Note: the PDK is modified. The flow below ran on IHP SG13G2 with a modified .lib file, in which the cells' delays, pin capacitances and power were randomly rescaled. The results are therefore not those of the original IHP SG13G2. The other PDK files (.lef, .gds, wire RC) are unchanged.

===== src/rtl/instr_fetch_unit.sv =====
// Instruction-fetch stage: owns the PC, drives the code ROM address and captures the IR.
// Optional 1-entry prefetch buffer enabled by defining IFU_PREFETCH_EN.
module instr_fetch_unit #(
   parameter int PC_WIDTH = 9,
   parameter int INSTR_WIDTH = 16,
   parameter logic [PC_WIDTH-1:0] RESET_VECTOR = {PC_WIDTH{1'b0}}
) (
   input  logic                   clk,
   input  logic                   reset,
   input  logic                   in_fetch_req,
   input  logic                   in_pc_load,
   input  logic [PC_WIDTH-1:0]    in_pc_value,
   output logic [PC_WIDTH-1:0]    out_code_mem_addr,
   input  logic [INSTR_WIDTH-1:0] in_code_mem_data,
   output logic [INSTR_WIDTH-1:0] out_ir,
   output logic                   out_ir_valid,
   output logic [PC_WIDTH-1:0]    out_pc,
   output logic                   out_busy
);

   typedef enum logic [1:0] {
      ST_IDLE    = 2'd0,
      ST_WAIT    = 2'd1,
      ST_CAPTURE = 2'd2
   } state_t;

   localparam logic [PC_WIDTH-1:0] PC_ONE = {{(PC_WIDTH-1){1'b0}}, 1'b1};

   state_t                 state_r, state_nxt;
   logic [PC_WIDTH-1:0]    pc_r, pc_nxt;
   logic [INSTR_WIDTH-1:0] ir_r, ir_nxt;
   logic                   ir_valid_r, ir_valid_nxt;
   logic                   busy_r;

`ifdef IFU_PREFETCH_EN
   // bg_r: 0 = no background read, 1 = address on ROM, 2 = data returning
   logic [1:0]             bg_r, bg_nxt;
   logic [INSTR_WIDTH-1:0] pf_data_r, pf_data_nxt;
   logic                   pf_valid_r, pf_valid_nxt;
`endif

   // State, PC, IR and status registers
   always_ff @(posedge clk) begin
      if (reset) begin
         state_r    <= ST_IDLE;
         pc_r       <= RESET_VECTOR;
         ir_r       <= {INSTR_WIDTH{1'b0}};
         ir_valid_r <= 1'b0;
         busy_r     <= 1'b0;
`ifdef IFU_PREFETCH_EN
         bg_r       <= 2'd0;
         pf_data_r  <= {INSTR_WIDTH{1'b0}};
         pf_valid_r <= 1'b0;
`endif
      end else begin
         state_r    <= state_nxt;
         pc_r       <= pc_nxt;
         ir_r       <= ir_nxt;
         ir_valid_r <= ir_valid_nxt;
         busy_r     <= (state_nxt != ST_IDLE);
`ifdef IFU_PREFETCH_EN
         bg_r       <= bg_nxt;
         pf_data_r  <= pf_data_nxt;
         pf_valid_r <= pf_valid_nxt;
`endif
      end
   end

   // Next-state logic; a PC load always wins and aborts any fetch in flight
   always_comb begin
      state_nxt    = state_r;
      pc_nxt       = pc_r;
      ir_nxt       = ir_r;
      ir_valid_nxt = 1'b0;
`ifdef IFU_PREFETCH_EN
      bg_nxt       = 2'd0;
      pf_data_nxt  = pf_data_r;
      pf_valid_nxt = pf_valid_r;
      if (bg_r == 2'd1) begin
         bg_nxt = 2'd2;
      end else if (bg_r == 2'd2) begin
         pf_data_nxt  = in_code_mem_data;
         pf_valid_nxt = 1'b1;
      end else begin
         bg_nxt = 2'd0;
      end
`endif
      case (state_r)
         ST_IDLE: begin
            if (in_pc_load) begin
               pc_nxt = in_pc_value;
`ifdef IFU_PREFETCH_EN
               bg_nxt       = 2'd0;
               pf_valid_nxt = 1'b0;
            end else if (in_fetch_req && pf_valid_r) begin
               ir_nxt       = pf_data_r;
               ir_valid_nxt = 1'b1;
               pc_nxt       = pc_r + PC_ONE;
               pf_valid_nxt = 1'b0;
               bg_nxt       = 2'd1;
`endif
            end else if (in_fetch_req) begin
               state_nxt = ST_WAIT;
`ifdef IFU_PREFETCH_EN
               bg_nxt       = 2'd0;
               pf_valid_nxt = 1'b0;
`endif
            end else begin
               state_nxt = ST_IDLE;
            end
         end
         ST_WAIT: begin
            if (in_pc_load) begin
               pc_nxt    = in_pc_value;
               state_nxt = ST_IDLE;
            end else begin
               state_nxt = ST_CAPTURE;
            end
         end
         ST_CAPTURE: begin
            state_nxt = ST_IDLE;
            if (in_pc_load) begin
               pc_nxt = in_pc_value;
            end else begin
               ir_nxt       = in_code_mem_data;
               ir_valid_nxt = 1'b1;
               pc_nxt       = pc_r + PC_ONE;
`ifdef IFU_PREFETCH_EN
               bg_nxt = 2'd1;
`endif
            end
         end
         default: begin
            state_nxt = ST_IDLE;
         end
      endcase
   end

   assign out_code_mem_addr = pc_r;
   assign out_pc            = pc_r;
   assign out_ir            = ir_r;
   assign out_ir_valid      = ir_valid_r;
   assign out_busy          = busy_r;

endmodule


===== config.mk =====
export PLATFORM = ihp-sg13g2
export DESIGN_NAME = instr_fetch_unit
export DESIGN_NICKNAME = d
export VERILOG_FILES = /design/src/rtl/instr_fetch_unit.sv
export SDC_FILE = /design/constraint.sdc
export NUM_CORES = 1
export LEC_CHECK = 0
export ABC_AREA = 1
export BUFFER_PORTS_ARGS = -buffer_cell sg13g2_buf_1
export CAP_MARGIN = 30
export CORE_UTILIZATION = 40
export CTS_CLUSTER_DIAMETER = 60
export DETAILED_ROUTE_END_ITERATION = 10
export GPL_TIMING_DRIVEN = 0
export LIB_FILES = /design/modified/sg13g2_stdcell_typ_1p20V_25C.lib
export PLACE_DENSITY = 0.67
export SETUP_SLACK_MARGIN = 0.02
export SLEW_MARGIN = 25
export SYNTH_ARGS = -nofsm -noshare
export SYNTH_HDL_FRONTEND = slang
export SYNTH_SLANG_ARGS = --single-unit

===== constraint.sdc =====
create_clock -name clk -period 2.2 [get_ports clk]
set_input_delay 0.22 -clock clk [delete_from_list [all_inputs] [get_ports clk]]
set_output_delay 0.22 -clock clk [all_outputs]
set_load 0.05 [all_outputs]

===== ihp-sg13g2_excerpts/config.mk =====
# From ihp-sg13g2/config.mk (excerpt)
# A value set with ?= is a default, which the design's own settings replace.
export DONT_USE_CELLS += \
sg13g2_lgcp_1 \
sg13g2_sighold \
sg13g2_slgcp_1 \
sg13g2_dfrbp_2
export CORE_MARGIN ?= 17.5
export PLACE_DENSITY ?= 0.65
export MIN_ROUTING_LAYER    ?= Metal2
export MAX_ROUTING_LAYER    ?= Metal5

===== ihp-sg13g2_excerpts/tech.lef =====
# From ihp-sg13g2/lef/sg13g2_tech.lef (excerpt)
LAYER Metal2
  TYPE ROUTING ;
  DIRECTION VERTICAL ;
  PITCH 0.48 ;
  WIDTH 0.20 ;
END Metal2
LAYER Metal3
  TYPE ROUTING ;
  DIRECTION HORIZONTAL ;
  PITCH 0.42 ;
  WIDTH 0.20 ;
END Metal3
LAYER Metal4
  TYPE ROUTING ;
  DIRECTION VERTICAL ;
  PITCH 0.48 ;
  WIDTH 0.20 ;
END Metal4
LAYER Metal5
  TYPE ROUTING ;
  DIRECTION HORIZONTAL ;
  PITCH 0.42 ;
  WIDTH 0.20 ;
END Metal5
# From ihp-sg13g2/lef/sg13g2_stdcell.lef (excerpt)
SITE CoreSite
  CLASS CORE ;
  SIZE 0.48 BY 3.78 ;
END CoreSite

===== ihp-sg13g2_excerpts/setRC.tcl =====
# From ihp-sg13g2/setRC.tcl (excerpt)
# kohm/um and pF/um, for estimates until the routed wires are extracted.
set_layer_rc -layer Metal2 -resistance 2.53519E-03 -capacitance 1.69121E-04
set_layer_rc -layer Metal3 -resistance 1.54329E-03 -capacitance 1.82832E-04
set_layer_rc -layer Metal4 -resistance 6.31424E-04 -capacitance 1.66454E-04
set_layer_rc -layer Metal5 -resistance 6.84051E-04 -capacitance 8.57431E-05
set_wire_rc -signal -resistance 2.07259E-03 -capacitance 1.73072E-04
set_wire_rc -clock -resistance 2.48603E-03 -capacitance 1.44812E-04

===== ihp-sg13g2_excerpts/modified/cells.lib =====
/* Modified .lib (not the original IHP SG13G2 values) */
/* An excerpt, not the whole library; the values are the modified ones that the flow read. Cells:
   for some kinds of gate, the type with the most total area after synthesis of run 1. Some cells of
   the worst setup path after layout of run 1 are included. Delay tables are given for some arcs of
   that path, cut to the rows and columns near its slews and loads. The other tables are samples,
   cut to their first index points. Other cells, attributes and tables are omitted. */
/* /design/modified/sg13g2_stdcell_typ_1p20V_25C.lib (modified) */
library (sg13g2_stdcell_typ_1p20V_25C) {
  delay_model : table_lookup;
  capacitive_load_unit (1,pf);
  leakage_power_unit : "1pW";
  time_unit : "1ns";
  voltage_unit : "1V";
  nom_voltage : 1.2;
  power_lut_template (POWER_7x7ds1) {
    variable_1 : input_transition_time;
    variable_2 : total_output_net_capacitance;
  }
  lu_table_template (TIMING_DELAY_7x7ds1) {
    variable_1 : input_net_transition;
    variable_2 : total_output_net_capacitance;
  }
  power_lut_template (passive_POWER_7x1ds1) {
    variable_1 : input_transition_time;
  }
  cell (sg13g2_a21oi_1) {
    area : 9.072;
    cell_leakage_power : 95.0159;
    pin (Y) {
      direction : "output";
      function : "!((A1*A2)+B1)";
      max_capacitance : 0.3;
      timing () {
        related_pin : "A1";
        timing_sense : negative_unate;
        timing_type : combinational;
        cell_rise (TIMING_DELAY_7x7ds1) {
          index_1 ("0.0186, 0.0966, 0.174");
          index_2 ("0.001, 0.0234");
          values ( \
            "0.0403428, 0.153685", \
            "0.0624771, 0.181599", \
            "0.0745935, 0.205069" \
          );
        }
      }
      internal_power () {
        related_pin : "B1";
        rise_power (POWER_7x7ds1) {
          index_1 ("0.0186, 0.0966");
          index_2 ("0.001, 0.0234");
          values ( \
            "0.00180792, 0.00216864", \
            "0.00176, 0.00196801" \
          );
        }
      }
    }
    pin (A1) {
      direction : "input";
      capacitance : 0.0036167;
      rise_capacitance : 0.0035831;
      fall_capacitance : 0.0036503;
    }
    pin (A2) {
      direction : "input";
      capacitance : 0.00365939;
      rise_capacitance : 0.00371498;
      fall_capacitance : 0.00360379;
    }
    pin (B1) {
      direction : "input";
      capacitance : 0.00345395;
      rise_capacitance : 0.00353856;
      fall_capacitance : 0.00336935;
    }
  }
  cell (sg13g2_and3_1) {
    area : 12.7008;
    cell_leakage_power : 65.9979;
    pin (X) {
      direction : "output";
      function : "(A*B*C)";
      max_capacitance : 0.3;
      timing () {
        related_pin : "A";
        timing_sense : positive_unate;
        timing_type : combinational;
        cell_rise (TIMING_DELAY_7x7ds1) {
          index_1 ("0.0186, 0.0966");
          index_2 ("0.001, 0.0234, 0.039");
          values ( \
            "0.0782133, 0.143992, 0.18224", \
            "0.105879, 0.172102, 0.2106" \
          );
        }
      }
    }
    pin (A) {
      direction : "input";
      capacitance : 0.00278929;
      rise_capacitance : 0.00278146;
      fall_capacitance : 0.00279711;
    }
    pin (B) {
      direction : "input";
      capacitance : 0.00276585;
      rise_capacitance : 0.00281218;
      fall_capacitance : 0.00271952;
    }
    pin (C) {
      direction : "input";
      capacitance : 0.00277473;
      rise_capacitance : 0.00283427;
      fall_capacitance : 0.00271519;
    }
  }
  cell (sg13g2_buf_1) {
    area : 7.2576;
    cell_leakage_power : 82.7377;
    pin (X) {
      direction : "output";
      function : "A";
      max_capacitance : 0.3;
    }
    pin (A) {
      direction : "input";
      capacitance : 0.00242183;
      rise_capacitance : 0.00245322;
      fall_capacitance : 0.00239043;
    }
  }
  cell (sg13g2_buf_8) {
    area : 23.5872;
    pin (X) {
      direction : "output";
      function : "A";
      max_capacitance : 2.4;
      timing () {
        related_pin : "A";
        timing_sense : positive_unate;
        timing_type : combinational;
        cell_rise (TIMING_DELAY_7x7ds1) {
          index_1 ("0.174, 0.3294, 0.6408");
          index_2 ("0.001, 0.1872");
          values ( \
            "0.140748, 0.231165", \
            "0.183074, 0.278802", \
            "0.241432, 0.348531" \
          );
        }
      }
    }
    pin (A) {
      direction : "input";
      capacitance : 0.00916538;
      rise_capacitance : 0.00931847;
      fall_capacitance : 0.00901231;
    }
  }
  cell (sg13g2_dfrbpq_1) {
    area : 48.9888;
    cell_leakage_power : 245.048;
    pin (Q) {
      direction : "output";
      function : "IQ";
      max_capacitance : 0.3;
      timing () {
        related_pin : "CLK";
        timing_sense : non_unate;
        timing_type : rising_edge;
        cell_rise (TIMING_DELAY_7x7ds1) {
          index_1 ("0.0186, 0.0966");
          index_2 ("0.001, 0.0234, 0.039");
          values ( \
            "0.140681, 0.1994, 0.238385", \
            "0.174495, 0.233732, 0.272821" \
          );
        }
      }
    }
    pin (CLK) {
      direction : "input";
      capacitance : 0.00412682;
      rise_capacitance : 0.00442433;
      fall_capacitance : 0.00377973;
      internal_power () {
        rise_power (passive_POWER_7x1ds1) {
          index_1 ("0.0186, 0.0966, 0.174");
          values ( \
            "0.00938978, 0.00906142, 0.00908386" \
          );
        }
      }
    }
    pin (D) {
      direction : "input";
      capacitance : 0.00211523;
      rise_capacitance : 0.0021002;
      fall_capacitance : 0.00213028;
    }
    pin (RESET_B) {
      direction : "input";
      capacitance : 0.00757912;
      rise_capacitance : 0.00759392;
      fall_capacitance : 0.00756679;
    }
    ff (IQ,IQN) {
      clear : "RESET_B'";
      clocked_on : "CLK";
      next_state : "D";
    }
  }
  cell (sg13g2_inv_1) {
    area : 5.4432;
    cell_leakage_power : 32.7617;
    pin (Y) {
      direction : "output";
      function : "!(A)";
      max_capacitance : 0.3;
    }
    pin (A) {
      direction : "input";
      capacitance : 0.00398576;
      rise_capacitance : 0.00405769;
      fall_capacitance : 0.00391384;
    }
  }
  cell (sg13g2_inv_2) {
    area : 7.2576;
    pin (Y) {
      direction : "output";
      function : "!(A)";
      max_capacitance : 0.6;
      timing () {
        related_pin : "A";
        timing_sense : negative_unate;
        timing_type : combinational;
        cell_fall (TIMING_DELAY_7x7ds1) {
          index_1 ("0.0186, 0.0966, 0.174");
          index_2 ("0.001, 0.0468");
          values ( \
            "0.0173028, 0.0716669", \
            "0.0342181, 0.117249", \
            "0.0429622, 0.15119" \
          );
        }
      }
    }
    pin (A) {
      direction : "input";
      capacitance : 0.00788808;
      rise_capacitance : 0.0080292;
      fall_capacitance : 0.00774696;
    }
  }
  cell (sg13g2_nand2_1) {
    area : 7.2576;
    cell_leakage_power : 66.6214;
    pin (Y) {
      direction : "output";
      function : "!(A*B)";
      max_capacitance : 0.3;
      timing () {
        related_pin : "A";
        timing_sense : negative_unate;
        timing_type : combinational;
        cell_rise (TIMING_DELAY_7x7ds1) {
          index_1 ("0.0186, 0.0966");
          index_2 ("0.001, 0.0234");
          values ( \
            "0.0331683, 0.126816", \
            "0.0638102, 0.189089" \
          );
        }
      }
    }
    pin (A) {
      direction : "input";
      capacitance : 0.00412688;
      rise_capacitance : 0.00418653;
      fall_capacitance : 0.00406723;
    }
    pin (B) {
      direction : "input";
      capacitance : 0.00425871;
      rise_capacitance : 0.00442732;
      fall_capacitance : 0.00409009;
    }
  }
  cell (sg13g2_nor2_2) {
    area : 10.8864;
    cell_leakage_power : 121.079;
    pin (Y) {
      direction : "output";
      function : "!(A+B)";
      max_capacitance : 0.3;
      timing () {
        related_pin : "B";
        timing_sense : negative_unate;
        timing_type : combinational;
        cell_rise (TIMING_DELAY_7x7ds1) {
          index_1 ("0.0186, 0.0966");
          index_2 ("0.039, 0.0648");
          values ( \
            "0.17252, 0.261516", \
            "0.214111, 0.30373" \
          );
        }
        cell_fall (TIMING_DELAY_7x7ds1) {
          index_1 ("0.0966, 0.174, 0.3294");
          index_2 ("0.001, 0.0234");
          values ( \
            "0.0459736, 0.103589", \
            "0.0578123, 0.134308", \
            "0.0720878, 0.178921" \
          );
        }
      }
      internal_power () {
        related_pin : "B";
        rise_power (POWER_7x7ds1) {
          index_1 ("0.0186, 0.0966");
          index_2 ("0.001, 0.0234");
          values ( \
            "0.00374881, 0.00446184", \
            "0.00370622, 0.00396013" \
          );
        }
      }
    }
    pin (A) {
      direction : "input";
      capacitance : 0.00632562;
      rise_capacitance : 0.00627578;
      fall_capacitance : 0.00637545;
    }
    pin (B) {
      direction : "input";
      capacitance : 0.00610871;
      rise_capacitance : 0.00626872;
      fall_capacitance : 0.00594869;
    }
  }
  cell (sg13g2_nor3_2) {
    area : 16.3296;
    pin (Y) {
      direction : "output";
      function : "!(A+B+C)";
      max_capacitance : 0.6;
      timing () {
        related_pin : "B";
        timing_sense : negative_unate;
        timing_type : combinational;
        cell_rise (TIMING_DELAY_7x7ds1) {
          index_1 ("0.0186, 0.0966");
          index_2 ("0.001, 0.0468");
          values ( \
            "0.07699, 0.32058", \
            "0.1062, 0.355201" \
          );
        }
      }
    }
    pin (A) {
      direction : "input";
      capacitance : 0.00627806;
      rise_capacitance : 0.00620636;
      fall_capacitance : 0.00634976;
    }
    pin (B) {
      direction : "input";
      capacitance : 0.00626946;
      rise_capacitance : 0.00626766;
      fall_capacitance : 0.00627125;
    }
    pin (C) {
      direction : "input";
      capacitance : 0.00607332;
      rise_capacitance : 0.00626003;
      fall_capacitance : 0.00588659;
    }
  }
  cell (sg13g2_o21ai_1) {
    area : 9.072;
    cell_leakage_power : 79.7832;
    pin (Y) {
      direction : "output";
      function : "!((A1+A2)*B1)";
      max_capacitance : 0.3;
      timing () {
        related_pin : "A1";
        timing_sense : negative_unate;
        timing_type : combinational;
        cell_rise (TIMING_DELAY_7x7ds1) {
          index_1 ("0.0186, 0.0966, 0.174");
          index_2 ("0.001, 0.0234, 0.039");
          values ( \
            "0.0715204, 0.239281, 0.354153", \
            "0.102023, 0.273954, 0.389129", \
            "0.121856, 0.303629, 0.419225" \
          );
        }
      }
    }
    pin (A1) {
      direction : "input";
      capacitance : 0.00374242;
      rise_capacitance : 0.00384524;
      fall_capacitance : 0.0036396;
    }
    pin (A2) {
      direction : "input";
      capacitance : 0.00370807;
      rise_capacitance : 0.00391557;
      fall_capacitance : 0.00350056;
    }
    pin (B1) {
      direction : "input";
      capacitance : 0.00356269;
      rise_capacitance : 0.00366258;
      fall_capacitance : 0.0034628;
    }
  }
  cell (sg13g2_tiehi) {
    area : 7.2576;
    cell_leakage_power : 23.8071;
    pin (L_HI) {
      direction : "output";
      function : "1";
    }
  }
}

(results with the modified .lib)
* After elaboration in Yosys (flattened, before gate mapping)
Index checks and enable logic that the tools add are counted.
** Storage, ports and cells
- Register bits after elaboration :: 29
- Bits in latches :: 0
- Memory bits (writable) :: 0
- Bits in read-only memories :: 0
- Input port bits :: 29
- Output and inout bits :: 36
- Word-level logic and storage cells :: 26
- Memories kept :: 0
** Operators by class
- Add/sub/neg operators :: 1
- $mul :: 0
- Divide/modulo/power cells :: 0
- Order comparisons :: 0
- Eq/ne operators :: 3
- Shift operators :: 0
- Mux-type cells :: 8
- Bitwise logic cells :: 2
- Reductions and logical operators :: 7
** Operators by type and width (number)
- 9-bit two-way mux :: 2
- 9-bit case mux with 2 select lines :: 1
- 9-bit by 1-bit adder with 9-bit output, second input constant :: 1
- 2-bit two-way mux :: 2
- 2-bit case mux with 2 select lines :: 1
- 2-bit AND reduction :: 2
- 2-bit nonzero test :: 2
- 2-bit OR reduction :: 2
- 2-bit by 1-bit equality test with 1-bit output, second input constant :: 1
- 2-bit equality test, second input constant :: 1
- 2-bit zero test :: 1
- 1-bit two-way mux :: 2
- 2-bit by 1-bit != test with 1-bit output, second input constant :: 1
- 1-bit NOT :: 2

* Logic depth before layout (Yosys ltp)
Gate-level depths: netlist of run 1.
- Depth after elaboration :: 4
- Mapped depth :: 8
- Depth with buffers taken out :: 7

* Worst setup path after synthesis of run 1
Ideal clock, no wire load.
- Path type :: input port to flip-flop
- Start point :: in in_pc_load
- End point :: reg ir_r[10] (netlist: out_ir[10])
- Library setup time :: 0.121 ns
- Arrival time :: 1.009 ns
- Data required time :: 2.079 ns
- Path slack :: 1.069 ns
- Stages on the path :: 6
- Buffers on the path :: 1
- Path through :: nor2_2 inv_4 nor2_2 buf_8 nor2_2 nor3_2
** On the way
- Word-level cells in the longest chain between the ends :: 2
** RTL lines
- start, declared :: line 11 : input logic in_pc_load,
- 1-bit NOT (no source line)
- 2-bit AND reduction (no source line)
- end signal, assigned :: line 47 : ir_r <= {INSTR_WIDTH{1'b0}};
- end signal, assigned :: line 58 : ir_r <= ir_nxt;
- end, declared :: line 31 : logic [INSTR_WIDTH-1:0] ir_r, ir_nxt;
Every way passes these cells.
A chain may end at the register's enable or synchronous reset.

* Worst setup path after layout of run 1
- Start point :: reg state_r[1]
- End point :: reg ir_r[0] (netlist: out_ir[0])
** On the way
- Word-level cells in the longest chain between the ends :: 2
** RTL lines
- start, declared :: line 29 : state_t state_r, state_nxt;
- start signal, assigned :: line 56 : state_r <= state_nxt;
- 2-bit equality test :: line 88 : case (state_r)
- 2-bit AND reduction (no source line)
Every way passes these cells.

* Cells and area after synthesis of run 1, for the excerpt's cell types
** Cells by type
- dfrbpq_1 :: number 29, total area 1420.7 µm²
- nor2_2 :: number 21, total area 228.6 µm²
- nor3_2 :: number 10, total area 163.3 µm²
- a21oi_1 :: number 13, total area 117.9 µm²
- buf_1 :: number 12, total area 87.1 µm²
- inv_1 :: number 16, total area 87.1 µm²
- o21ai_1 :: number 8, total area 72.6 µm²
- and3_1 :: number 5, total area 63.5 µm²
- buf_8 :: number 2, total area 47.2 µm²
- inv_2 :: number 1, total area 7.3 µm²
- nand2_1 :: number 1, total area 7.3 µm²
- tiehi :: number 1, total area 7.3 µm²
- types not in the excerpt (8) :: number 49, total area 419.0 µm²
- all cells :: number 168, total area 2728.7 µm²

* Cell delays on the worst setup path of the routed design of run 1
Loads are pin plus wire capacitance. Wire resistance can move a delay away from a plain table lookup.
** Launch
- Path type :: flip-flop to flip-flop
- Launch clock arrival :: 0.2684 ns
** Arc by arc
- dfrbpq_1 :: pins CLK -> Q, transitions rise -> rise, input wire delay 0.0000 ns, input transition 0.0484 ns, fanout 3, load 0.0166 pF, arc delay 0.1944 ns
- inv_2 :: pins A -> Y, transitions rise -> fall, input wire delay 0.0001 ns, input transition 0.0677 ns, fanout 1, load 0.0065 pF, arc delay 0.0367 ns
- nor2_2 :: pins B -> Y, transitions fall -> rise, input wire delay 0.0001 ns, input transition 0.0240 ns, fanout 8, load 0.0541 pF, arc delay 0.2270 ns
- inv_4 :: pins A -> Y, transitions rise -> fall, input wire delay 0.0009 ns, input transition 0.2838 ns, fanout 5, load 0.0276 pF, arc delay 0.0873 ns
- nor2_2 :: pins B -> Y, transitions fall -> rise, input wire delay 0.0002 ns, input transition 0.0654 ns, fanout 8, load 0.0610 pF, arc delay 0.2731 ns
- buf_8 :: pins A -> X, transitions rise -> rise, input wire delay 0.0006 ns, input transition 0.3120 ns, fanout 3, load 0.0193 pF, arc delay 0.1877 ns
- buf_1 :: pins A -> X, transitions rise -> rise, input wire delay 0.0002 ns, input transition 0.0437 ns, fanout 8, load 0.0606 pF, arc delay 0.2735 ns
- nor2_2 :: pins B -> Y, transitions rise -> fall, input wire delay 0.0000 ns, input transition 0.2983 ns, fanout 1, load 0.0069 pF, arc delay 0.0957 ns
- nor3_2 :: pins B -> Y, transitions fall -> rise, input wire delay 0.0000 ns, input transition 0.0723 ns, fanout 1, load 0.0051 pF, arc delay 0.1193 ns
** At the end point
- Arrival time :: 1.7654 ns
- Data required time :: 2.3498 ns
- Path slack :: 0.5843 ns

(results with the modified .lib)
==> results of run 1 <==
[final timing paths]
path	slack (ps)	from	cells past startpoint	end
worst min-delay path	150	in_pc_value[1]	3	out_code_mem_addr[1]
worst max register to register	580	state_r[1]	8	out_ir[0]
worst min register to register	310	out_code_mem_addr[2]	2	out_code_mem_addr[2]
worst max-delay path	580	state_r[1]	8	out_ir[0]
[cell usage after synthesis]
| library cell | instances |
|---|---|
| a21oi_1 | 13 |
| and3_1 | 5 |
| dfrbpq_1 | 29 |
| a22oi_1 | 4 |
| a221oi_1 | 2 |
| tiehi | 1 |
| inv_2 | 1 |
| o21ai_1 | 8 |
| and2_1 | 3 |
| nor2b_1 | 3 |
| buf_1 | 12 |
| buf_8 | 2 |
| inv_1 | 16 |
| nor3_2 | 10 |
| buf_2 | 1 |
| inv_4 | 2 |
| nor2_2 | 21 |
| nand2_1 | 1 |
| nor3_1 | 8 |
| nor2_1 | 26 |
[state kept, by name, summed over array words and instances (netlist names)]
| register | count |
|---|---|
| out_ir | 16 |
| out_code_mem_addr | 9 |
| state_r | 2 |
| out_busy | 1 |
| out_ir_valid | 1 |
[cell type report]
class | instances | share of cell area (%)
Buffer | 15 | 3.982
Clock buffer | 12 | 4.839
Inverter | 19 | 3.226
Multi-Input combinational cell | 104 | 28.93
Sequential cell | 29 | 39.47
Tie cell | 29 | 5.847
Timing Repair Buffer | 68 | 13.71
[report_power, final]
part           switching (uW)  internal, uW  total, uW
Combinational            89.1          28.1        117
Sequential               10.0           620        630
Clock                     157           180        338
[metrics by stage]
stage / setup slack, ps / util (%)
floorplan: 1069 / -
global placement: 643.4 / 52.02
detailed placement: 317.7 / 52.58
CTS: 548.7 / 55.25
global route: 423.5 / 55.25
finish: 584.3 / 55.25
[worst max-delay path, delay by kind of cell (launching register included)]
| kind | cells | cell delay [ps] |
|---|---|---|
| and+or+nand+nor | 4 | 720 |
| buffers and inverters | 4 | 590 |
| DFF | 1 | 190 |
[cell families after synthesis]
kind of cell | after synthesis | share of synthesized area, %
compound gates | 27 | 9.636
buf+inv | 34 | 9.509
flops | 29 | 52.06
other cells | 1 | 0.2660
simple gates | 77 | 28.53
[routing by layer]
layer	routed length [um]	up-vias	global-route usage, %	share of wire, %
Metal5	0	-	0	0
Metal2	3160	542	16.09	57
Metal1	-	747	-	-
Metal4	20	0	0	0.36
Metal3	2386	4	8.929	43
==> impl_metrics.toml, run 1 <==
[final_layout]
syn2layout_area_growth_pct = 31.91
final_common_cell = "buf_1"
seqCellArea_um2 = 1421
final_net_count = 304
antennaDiodeCount = 0
final_cell_mix = "buf_1, dfrbpq_1, tiehi"
n_fill_cell = 385
drive_gt1_share_pct = 17.75
multi_input_area_um2 = 1041
fin_cells = 276
final_area_um2 = 3600

[clocking]
htreeDepth = 3
clock-sinks = 29
cts.hold.buffers_added = 0
clock_path_buffers = 2
tritoncts = "built"
cts_root_buffer = "buf_4"
cts_setup_buffers = 0
postCtsResizedCells = 0
clock_latency_ps = 270
cts-buffers-inserted = 9
clk_pin_slew_ps = 50

[yosys]
syn-cell-area_um2 = 2729
synth_top_area_cell = "dfrbpq_1"
synthCells = 168
avgSynthCellArea_um2 = 16.24
yosysTopAreaCellShare_pct = 52.06
yosys_warnings = 1
ys_top_cells_by_area = "dfrbpq_1, nor2_2, nor2_1"
yosys.cell_types.count = 20
synth-seq-cells = 29
ys_seq_area_share_pct = 52.06

[place]
io_buffers = 63
dp_cells = 264
postPlaceCellArea_um2 = 3426
place_hpwl_um = 4540
place.gp.congestion = 0.4862

[global_routing]
grt_pass1_vias = 1396
grt_pass1_wl_um = 9000
grtUsageTotal_pct = 6.023
grt_overflow = 0
antenna_found_initial = 0
grt_max_degree = 9

[sta]
hold_slack_ps = 149.9
drv_fanout = 0
drv_slew = 0
worst_pin_slew_ps = 312.0
finalSetupTns_ps = 0
fmax_mhz = 618.9
finalSetupViolCount = 0
finalCritPeriodShare_pct = 73.44
rsz0062_at_grt = "no"
finalHoldViolations = 0
period_needed_ps = 1616
slew_headroom_pct = 87.56
fin_skew_ps = 3.506

[power]
power.leakage_uw = 0.09027
vdd_drop_max_uv = 4841
total_power_uw = 1085
powerDensity_nw_per_um2 = 301.3

[floorplanning]
coreArea_um2 = 6516
dieArea_um2 = 13830
fp.dieW_um = 117.6
floorplan.rows = 21
ios = 65
start_util_pct = 41.88
die_h_um = 117.6
tapCellCount = 0

[critical_path]
end_kind = "flop"
crit_type = "reg2reg"
cpMostUsedCell = "nor2_2"
crit_path_start_kind = "flop"
slowest_delay_ps = 270
worstPathCellList = "inv_2 > nor2_2 > inv_4 > nor2_2 > buf_8 > buf_1 > nor2_2 > nor3_2"
cp_slowest_cell = "nor2_2"
required_ps = 2350
worst_ep_arrival_time_ps = 1770
critPathMaxFanout = 8

[route]
antenna_violating_nets_post_route = 0
totalWireLength_um = 5568
viasPerCell = 4.685
via_count = 1293
wire_per_inst_um = 20.17
initialDrtViolationCount = 96
drcViolationCount = 0
dr.pass1.iters = 4

[min_path]
hp-class = "in2reg"

[run]
cap_violations = 0

[status]
outcome = "complete, no violations"
No activity file was read; power rests on OpenSTA's default activity.
==> inputs of run 2 (changes only) <==
- clock period: 2.2 -> 1.49 ns (I/O delays scaled with it)
(results with the modified .lib)
==> run 2 against run 1 <==
Effect of this change:
- clock power is 48% higher
- register-to-register slack lost 420 ps
- sequential share of layout area fell by 0.26 points
- die area stayed put
- clock skew is essentially flat
- power increased by 48%
- routed wire length increased by 0.54%
==> impl_metrics.toml, run 2 (synthesized netlist as in run 1, its figures left out) <==
[status]
outcome = "complete, no violations"

[sta]
period_needed_ps = 1325
drv_fanout = 0
finalCritPeriodShare_pct = 88.94
worst_pin_slew_ps = 296.9
fin_skew_ps = 3.133
finalSetupViolCount = 0
finalHoldViolations = 0
rsz0062_at_grt = "no"
drv_slew = 0
slew_headroom_pct = 88.16
fmax_mhz = 754.6
setup_ws_ps = 164.8

[final_layout]
final_common_cell = "buf_1"
n_fill_cell = 386
final_cell_mix = "buf_1, dfrbpq_1, tiehi"
multi_input_area_um2 = 1041
seqCellArea_um2 = 1421
syn2layout_area_growth_pct = 32.78
post-route-util_pct = 55.61
antennaDiodeCount = 0
largest_reg_flops = 16
drive_gt1_share_pct = 17.92
final_area_um2 = 3623
final_net_count = 307

[place]
place.gp.congestion = 0.4862
place_hpwl_um = 4540
preCtsSetupSlack_ps = -321.3
postPlaceCellArea_um2 = 3426
io_buffers = 63

[clocking]
cts_root_buffer = "buf_4"
tritoncts = "built"
clock-sinks = 29
cts.hold.buffers_added = 0
clk_pin_slew_ps = 50
clock_path_buffers = 2
htreeDepth = 3
clock_latency_ps = 270
cts-buffers-inserted = 9

[route]
viasPerCell = 4.645
wl_metal4_um = 1
metal2_length_um = 3200
dr.pass1.iters = 4
wl_metal3_um = 2395
via_count = 1296
totalWireLength_um = 5598
initialDrtViolationCount = 119
wire_per_inst_um = 20.06
drcViolationCount = 0
top_layer = "Metal4"
antenna_violating_nets_post_route = 0

[critical_path]
slowest_delay_ps = 220
startpoint = "state_r[1]"
required_ps = 1650
end_kind = "flop"
cpMostUsedCell = "nor2_2"
worst_ep_arrival_time_ps = 1480
path_buf_inv = 5
crit_type = "reg2reg"
cp_slowest_cell = "buf_1"
worstPathCellList = "inv_2 > nor2_2 > inv_4 > nor2_2 > inv_4 > buf_8 > buf_1 > nor2_2 > nor3_2"
crit_path_start_kind = "flop"
r2r_start = "state_r[1]"
cp_top_family = "buffers and inverters"
critPathMaxFanout = 8
reg2reg_slack_ps = 160

[global_routing]
grt_pass1_wl_um = 9079
antenna_found_initial = 0
grt_pass1_vias = 1409
grtUsageTotal_pct = 6.068
grt_max_degree = 9
grt_overflow = 0

[floorplanning]
ios = 65
die_h_um = 117.6
floorplan.rows = 21
fp.dieW_um = 117.6
dieArea_um2 = 13830
coreArea_um2 = 6516
start_util_pct = 41.88
tapCellCount = 0

[power]
total_power_uw = 1602
powerDensity_nw_per_um2 = 442.2
vdd_drop_max_uv = 3768
power.leakage_uw = 0.08957

[min_path]
hold_start = "in_pc_value[1]"
hp-class = "in2reg"

[run]
cap_violations = 0
## run 2: changes by cell type in the layout (fill, tap and decap cells not counted)
cell   change
buf_2      +1
buf_1      +2
## run 2: worst paths after layout
| kind | end | cells after the start |
|---|---|---|
| worst max-delay path | out_ir[9] | 9 |
| worst min-delay path | out_code_mem_addr[1] | 3 |
| worst max register to register | out_ir[9] | 9 |
| worst min register to register | out_code_mem_addr[2] | 2 |
## run 2: layer usage
layer / vias up / GRT usage [%]
Metal1: 752 / -
Metal2: 542 / 16.22
Metal3: 2 / 8.981
Metal4: 0 / 0
Metal5: - / 0
## run 2: what timing repair did
item,4_1_cts,5_1_grt
setup endpoints to repair,9,0
resized for setup,1,0
setup buffers,3,0
## run 2: power breakdown
group          total (uW)  switching, uW  internal (uW)
Clock                 499            233            266
Combinational         173            132           41.7
Sequential            930           14.8            915
## run 2: area by class of cell
cell class / count / area share [%]
Tie cell: 29 / 5.809
Inverter: 19 / 3.205
Timing Repair Buffer: 71 / 14.27
Multi-Input combinational cell: 104 / 28.74
Sequential cell: 29 / 39.21
Buffer: 15 / 3.956
Clock buffer: 12 / 4.807
## run 2: per-stage QoR
step	hold WS, ps	std cells	setup TNS (ps)
6_report	79.08	279	0
3_5_place_dp	310.6	264	-2678
4_1_cts	68.46	279	0
5_1_grt	69.15	279	0
3_3_place_gp	296.4	259	0
2_1_floorplan	259.8	196	0
## run 2: worst reg2reg max path, delay by kind of cell, from the launching register on
family | cells | stage delay [ps]
buffers and inverters | 5 | 550
and+or+nand+nor | 4 | 480
DFF | 1 | 190
